--- config.mk ---
export PLATFORM = ihp-sg13g2
export DESIGN_NAME = tile_renderer_anim
export DESIGN_NICKNAME = d
export VERILOG_FILES = /design/src/rtl/tile_renderer_anim.sv
export SDC_FILE = /design/constraint.sdc
export NUM_CORES = 1
export LEC_CHECK = 0
export ABC_AREA = 1
export BUFFER_PORTS_ARGS = -buffer_cell sg13g2_buf_2
export CAP_MARGIN = 20
export CELL_PAD_IN_SITES_DETAIL_PLACEMENT = 0
export CELL_PAD_IN_SITES_GLOBAL_PLACEMENT = 1
export CORE_MARGIN = 24
export CORE_UTILIZATION = 36
export CTS_CLUSTER_SIZE = 5
export DETAILED_ROUTE_END_ITERATION = 7
export GPL_TIMING_DRIVEN = 0
export PLACE_DENSITY_LB_ADDON = 0.1
export REMOVE_ABC_BUFFERS = 1
export SETUP_SLACK_MARGIN = 0.5
export SYNTH_ARGS = -nofsm -noshare
export SYNTH_HDL_FRONTEND = slang
export SYNTH_SLANG_ARGS = --single-unit
--- constraint.sdc ---
create_clock -name clk -period 1 [get_ports clk]
set_input_delay 0.15 -clock clk [delete_from_list [all_inputs] [get_ports clk]]
set_output_delay 0.15 -clock clk [all_outputs]
set_load 0.01 [all_outputs]
--- src/rtl/tile_renderer_anim.sv ---
// Per-tile pixel renderer for the VGA tile layer.
// Classifies each in-tile pixel as background/floor/gift/hole and emits colour, request and
// type with a fixed two-clock latency. Gifts blink on a frame counter; holes can flash an
// alert colour for a programmable number of frames.
// Optional build macro FLOOR_STRIPE_EN: floor drawn as scrolling 4-pixel stripes.
module tile_renderer_anim #(
    parameter int unsigned FLOOR_X0     = 10,
    parameter int unsigned FLOOR_X1     = 70,
    parameter int unsigned FLOOR_Y0     = 50,
    parameter int unsigned FLOOR_Y1     = 75,
    parameter int unsigned OBJ_X0       = 20,
    parameter int unsigned OBJ_X1       = 40,
    parameter int unsigned OBJ_Y0       = 20,
    parameter int unsigned OBJ_Y1       = 40,
    parameter int unsigned BLINK_FRAMES = 16,
    parameter int unsigned ALERT_FRAMES = 60,
    parameter logic [7:0]  FLOOR_RGB    = 8'hA1,
    parameter logic [7:0]  GIFT_RGB     = 8'hBB,
    parameter logic [7:0]  HOLE_RGB     = 8'hF1,
    parameter logic [7:0]  ALERT_RGB    = 8'hE0,
    parameter logic [7:0]  STRIPE_RGB   = 8'h80
) (
    input  logic        clk,
    input  logic        resetN,
    input  logic        startOfFrame,
    input  logic [10:0] offsetX,
    input  logic [10:0] offsetY,
    input  logic [1:0]  tileType,
    input  logic        alertReq,
    output logic        drawingRequest,
    output logic [1:0]  drawingType,
    output logic [7:0]  RGBout,
    output logic        alertActive
);
    localparam int unsigned    FrameMod  = 2 * BLINK_FRAMES;
    localparam int unsigned    FcW       = $clog2(FrameMod);
    localparam logic [FcW-1:0] FrameLast = FcW'(FrameMod - 1);
    localparam logic [7:0]     AlertLoad = 8'(ALERT_FRAMES - 1);
    localparam logic [10:0]    FX0 = 11'(FLOOR_X0);
    localparam logic [10:0]    FX1 = 11'(FLOOR_X1);
    localparam logic [10:0]    FY0 = 11'(FLOOR_Y0);
    localparam logic [10:0]    FY1 = 11'(FLOOR_Y1);
    localparam logic [10:0]    OX0 = 11'(OBJ_X0);
    localparam logic [10:0]    OX1 = 11'(OBJ_X1);
    localparam logic [10:0]    OY0 = 11'(OBJ_Y0);
    localparam logic [10:0]    OY1 = 11'(OBJ_Y1);

    typedef enum logic {StIdle, StAlert} state_e;

    state_e         state_q, state_d;
    logic [FcW-1:0] frame_cnt_q, frame_cnt_d;
    logic [7:0]     alert_cnt_q, alert_cnt_d;
    logic           flash_phase_q, flash_phase_d;
    logic           alert_active_q;

    // Stage 1: region class (tileType encoding) plus animation snapshot
    logic [1:0]     class_q, class_d;
    logic           gift_vis_q, gift_vis_d;
    logic           flash_on_q, flash_on_d;
`ifdef FLOOR_STRIPE_EN
    logic           stripe_q, stripe_d;
    logic [10:0]    stripe_sum;
`endif

    // Stage 2: pixel outputs
    logic [7:0]     rgb_q, rgb_d;
    logic           req_q, req_d;
    logic [1:0]     type_q, type_d;

    logic           in_floor, in_obj;

    // Frame counter for the gift blink cycle
    always_comb begin
        frame_cnt_d = frame_cnt_q;
        if (startOfFrame) begin
            frame_cnt_d = (frame_cnt_q == FrameLast) ? '0 : frame_cnt_q + 1'b1;
        end
    end

    // Alert FSM next state; a request always (re)starts the sequence
    always_comb begin
        state_d       = state_q;
        alert_cnt_d   = alert_cnt_q;
        flash_phase_d = flash_phase_q;
        unique case (state_q)
            StIdle: begin
                if (alertReq) begin
                    state_d       = StAlert;
                    alert_cnt_d   = AlertLoad;
                    flash_phase_d = 1'b1;
                end
            end
            StAlert: begin
                if (alertReq) begin
                    alert_cnt_d   = AlertLoad;
                    flash_phase_d = 1'b1;
                end else if (startOfFrame) begin
                    if (alert_cnt_q != 8'd0) begin
                        alert_cnt_d   = alert_cnt_q - 8'd1;
                        flash_phase_d = ~flash_phase_q;
                    end else begin
                        state_d       = StIdle;
                        flash_phase_d = 1'b0;
                    end
                end
            end
            default: state_d = StIdle;
        endcase
    end

    // Stage 1 classification in priority order, strict unsigned bounds
    always_comb begin
        in_floor   = (offsetX > FX0) && (offsetX < FX1) && (offsetY > FY0) && (offsetY < FY1);
        in_obj     = (offsetX > OX0) && (offsetX < OX1) && (offsetY > OY0) && (offsetY < OY1);
        class_d    = 2'b00;
        if ((tileType != 2'b00) && in_floor) begin
            class_d = 2'b01;
        end else if ((tileType == 2'b10) && in_obj) begin
            class_d = 2'b10;
        end else if ((tileType == 2'b11) && in_obj) begin
            class_d = 2'b11;
        end
        gift_vis_d = (32'(frame_cnt_q) < BLINK_FRAMES);
        flash_on_d = (state_q == StAlert) && flash_phase_q;
`ifdef FLOOR_STRIPE_EN
        stripe_sum = offsetX + 11'(frame_cnt_q);
        stripe_d   = stripe_sum[2];
`endif
    end

    // Stage 2 colour, request and type from the stage 1 snapshot
    always_comb begin
        rgb_d  = 8'hFF;
        req_d  = 1'b0;
        type_d = 2'b00;
        case (class_q)
            2'b01: begin
`ifdef FLOOR_STRIPE_EN
                rgb_d = stripe_q ? STRIPE_RGB : FLOOR_RGB;
`else
                rgb_d = FLOOR_RGB;
`endif
                req_d  = 1'b1;
                type_d = 2'b01;
            end
            2'b10: begin
                if (gift_vis_q) begin
                    rgb_d  = GIFT_RGB;
                    req_d  = 1'b1;
                    type_d = 2'b10;
                end
            end
            2'b11: begin
                rgb_d  = flash_on_q ? ALERT_RGB : HOLE_RGB;
                req_d  = 1'b1;
                type_d = 2'b11;
            end
            default: ;
        endcase
    end

    // Animation state registers
    always_ff @(posedge clk or negedge resetN) begin
        if (!resetN) begin
            state_q        <= StIdle;
            frame_cnt_q    <= '0;
            alert_cnt_q    <= 8'd0;
            flash_phase_q  <= 1'b0;
            alert_active_q <= 1'b0;
        end else begin
            state_q        <= state_d;
            frame_cnt_q    <= frame_cnt_d;
            alert_cnt_q    <= alert_cnt_d;
            flash_phase_q  <= flash_phase_d;
            alert_active_q <= (state_q == StAlert);
        end
    end

    // Pixel pipeline registers
    always_ff @(posedge clk or negedge resetN) begin
        if (!resetN) begin
            class_q    <= 2'b00;
            gift_vis_q <= 1'b0;
            flash_on_q <= 1'b0;
`ifdef FLOOR_STRIPE_EN
            stripe_q   <= 1'b0;
`endif
            rgb_q      <= 8'h00;
            req_q      <= 1'b0;
            type_q     <= 2'b00;
        end else begin
            class_q    <= class_d;
            gift_vis_q <= gift_vis_d;
            flash_on_q <= flash_on_d;
`ifdef FLOOR_STRIPE_EN
            stripe_q   <= stripe_d;
`endif
            rgb_q      <= rgb_d;
            req_q      <= req_d;
            type_q     <= type_d;
        end
    end

    assign RGBout         = rgb_q;
    assign drawingRequest = req_q;
    assign drawingType    = type_q;
    assign alertActive    = alert_active_q;

endmodule

==> results.md <==
- # diodes: 0
- Tap Count: 0
- Crit-path max FO: 3
- Sink Count: 29
- Initial DRC Count: between 40 and 50
- Critical Path, Cell by Cell: nor2_2 -> nand3_1 -> nor3_2 -> buf_1 -> buf_1 -> nand2_1 -> nand2_1 -> a21oi_2 -> nand2_1 -> nand2_1
- Clk Latency, worst-skew pair: 0.21 ns
- First-pass GRT wire length: between 8 and 9 mm
- Wirelength, routed: between 4 and 5 mm
- CP Capture Type: flop
- I/O pins: 40
- Detail Placement HPWL: ~3.6 mm
- Setup WS pre-CTS: -0.2075 ns
- Synth-to-Final Area Change: 34.76%
- Gr ovfl total: 0
- Cell Area, Synth: ~2500 µm²
- Most common cell on crit path: nand2_1
- Final Non-Filler Cells: around 230
- RSZ-0062 raised after global routing: true
- Final setup vio count: 9
- Slowest stage delay, CP: 0.19 ns
- Critical path's top delay family: simple AND/OR/NAND/NOR gates
- PD cells: slightly above 800 nW/µm²
- Sw Pwr: roughly 490 µW
- Clock power frac: 0.223
- Final Util: 0.5111
- # Max-Cap Violations: 0
- Initial antenna violation count: 0
- Worst R2R Start: alert_cnt_q[1]$_DFFE_PN0P_
- CTS tree: done
- Cell variety after synth: 23
- Hold crit path type: input pin to flop
- CP startpoint kind: flop
- Worst Path Buf+Inv: 2
- Arrival time at the worst endpoint: 1.19 ns
- Die Height: around 130 µm
- Avg Cell Area, Syn: 15.43 µm²
- Pint: around 2200 µW
- Largest net degree at the start of global routing: 9
- Skew final: 0.003444 ns
- Die Wd: approximately 130 µm
- CTS root buf: buf_4
- Post-Place Cells: about 200
- Inserted Clock Buffers: 9
- Sequential Power Share: 0.658
- Deepest clock path buffer count: 2
- Min-delay src: tileType[0]
- Flops & latches, synth: 29
- Clk slew on worst S/H paths: approximately 0.040 ns
- Vias in the first global route: approximately 1300
- Critical Path Start: alert_cnt_q[1]$_DFFE_PN0P_
- Core area: 6592 µm²
- Total Routing Usage GR: 0.04212
- Post-Syn Instances: around 160
- Fin worst setup slack: -0.09327 ns
- Crit share post-route: 1.093
- Fraction of layout cells with a size suffix above 1: 0.3675
- Final Max Slew Viols: 0
- Switching Share: 0.1778
- PortBufs: 39
- Die footprint: about 17000 µm²
- Design Power: 2729 µW
- Combinational power share: 0.119
- Post-synthesis sequential area ratio: 0.5682
- Wire per inst: between 20 and 25 µm
- Vias/cell: slightly above 5
- Number of core rows: 21
- # H-tree levels: 3
- Failing checks: negative setup slack
- Yosys warning count: 1
- GPL Wtd Cong: between 0.5 and 0.6
- Detail Route Antenna Nets: 0
- Worst rel slew slack: 0.9118
- Critical-path top delay cell: dfrbpq_2
- Final hold violation count: 0
- Fin nets: between 200 and 300
- Fmax: just over 900 MHz
- Drt first pass iters: 4
- Tightest Pin Transition: ~0.22 ns
- Setup Crit Path Kind: flop to flop
- Remaining DRCs: 0
- Final min period: between 1 and 1.5 ns
- Starting Density: 0.3793
- Req. time, crit path: approximately 1.1 ns
- Outcome: finished, violations left
- Peak supply drop: just under 0.007 V
- Via Count: between 1000 and 1500
- Max-fanout violation count: 0
- Leakage: ~0.22 µW
-- layer usage --
| layer | wire length (µm) | part of all wire | global-route usage | vias up |
|---|---|---|---|---|
| Metal1 | - | - | - | 684 |
| Metal4 | 57 | 0.012 | 0 | 0 |
| Metal2 | 2748 | 0.56 | 0.1075 | 508 |
| Metal3 | 2061 | 0.42 | 0.06572 | 11 |
| Metal5 | 0 | 0 | 0 | - |
-- final timing paths --
path                            slack [ns]                    endpoint  depth (start not counted)
worst max-delay path                 -0.09  alert_cnt_q[7]$_DFFE_PN0P_                         10
min in group asynchronous             0.13           state_q$_DFF_PN0_                          1
max in group asynchronous             0.55    drawingType[0]$_DFF_PN0_                          4
worst min register to register        0.25       alertActive$_DFF_PN0_                          0
worst min-delay path                  0.12        class_q[0]$_DFF_PN0_                          3
worst max register to register       -0.09  alert_cnt_q[7]$_DFFE_PN0P_                         10
-- cell usage after synthesis (all sizes together) --
library cell / number / share of area
nand3b: 1 / 0.0051
o21ai: 6 / 0.022
nor2b: 3 / 0.012
nand2b: 1 / 0.0036
xnor2: 3 / 0.017
tiehi: 1 / 0.0029
nand4: 2 / 0.0087
nor3: 3 / 0.014
a221oi: 2 / 0.012
dfrbpq: 29 / 0.57
nor4: 1 / 0.0044
a21oi: 11 / 0.040
inv: 24 / 0.052
buf: 2 / 0.0058
nand2: 45 / 0.13
a22oi: 2 / 0.0087
nand3: 11 / 0.040
nor2: 12 / 0.038
or2: 1 / 0.0036
xor2: 2 / 0.012
-- worst reg2reg max path: stages (launching register included) --
cell	delay [ns]
dfrbpq_2	0.19
nor2_2	0.07
nand3_1	0.13
nor3_2	0.13
buf_1	0.11
buf_1	0.07
nand2_1	0.06
nand2_1	0.06
a21oi_2	0.06
nand2_1	0.05
nand2_1	0.05
-- power groups by stage --
stage	Combinational, µW	Sequential (µW)	Clock, µW
final	325	1790	609
after detailed placement	232	1800	0
after global placement	223	1790	0
after CTS	298	1780	633
after floorplan	143	1780	0
after global routing	361	1800	704
-- timing repair --
action	4_1_cts	5_1_grt
hold buffers	0	0
pin swaps	13	8
setup buffers	16	3
endpoints found under the setup margin	42	35
gates resized for setup	25	20
-- sequential cells by signal, summed over array words and instances (netlist names) --
| signal | count |
|---|---|
| gift_vis_q | 1 |
| drawingRequest | 1 |
| state_q | 1 |
| class_q | 2 |
| flash_phase_q | 1 |
| alertActive | 1 |
| frame_cnt_q | 5 |
| flash_on_q | 1 |
| alert_cnt_q | 8 |
| drawingType | 2 |
| RGBout | 6 |
-- cell families after synthesis --
group | Yosys count | synth area share
and+or+nand+nor | 80 | 0.2598
xor gates and xnor gates | 5 | 0.02903
AOI/OAI and AO/OA | 21 | 0.08198
buffers and inverters | 26 | 0.05806
DFF | 29 | 0.5682
other | 1 | 0.002903
-- metrics by stage --
step	hold WS, ns	cell area (µm²)	TNS (ns)
after global routing	0.1012	3369	-1.426
after detailed placement	0.2377	2869	-2.340
after global placement	0.2303	2840	-1.314
after floorplan	0.2128	2486	-0.01096
after CTS	0.1106	3257	-0.7130
final	0.1172	3369	-0.5984
-- final cells by class --
type,instances,area (µm²)
flip-flops and latches,29,1432
multi-input cells,106,999.7
tie cells,1,7.258
repair buffers,62,633.2
fillers,411,3222
inverters,24,150.6
clock inverters,3,16.33
clock buffers,9,130.6
-- cells in the final DEF, fill, tap and decap left out, drive strengths merged --
cell	count
buf	71
nand2	45
dfrbpq	29
inv	27
nor2	12
nand3	11
a21oi	11
o21ai	6
xnor2	3
nor3	3
nor2b	3
a221oi	2
a22oi	2
nand4	2
xor2	2
tiehi	1
or2	1
nor4	1
nand3b	1
nand2b	1
(Power assumes the default switching activity.)
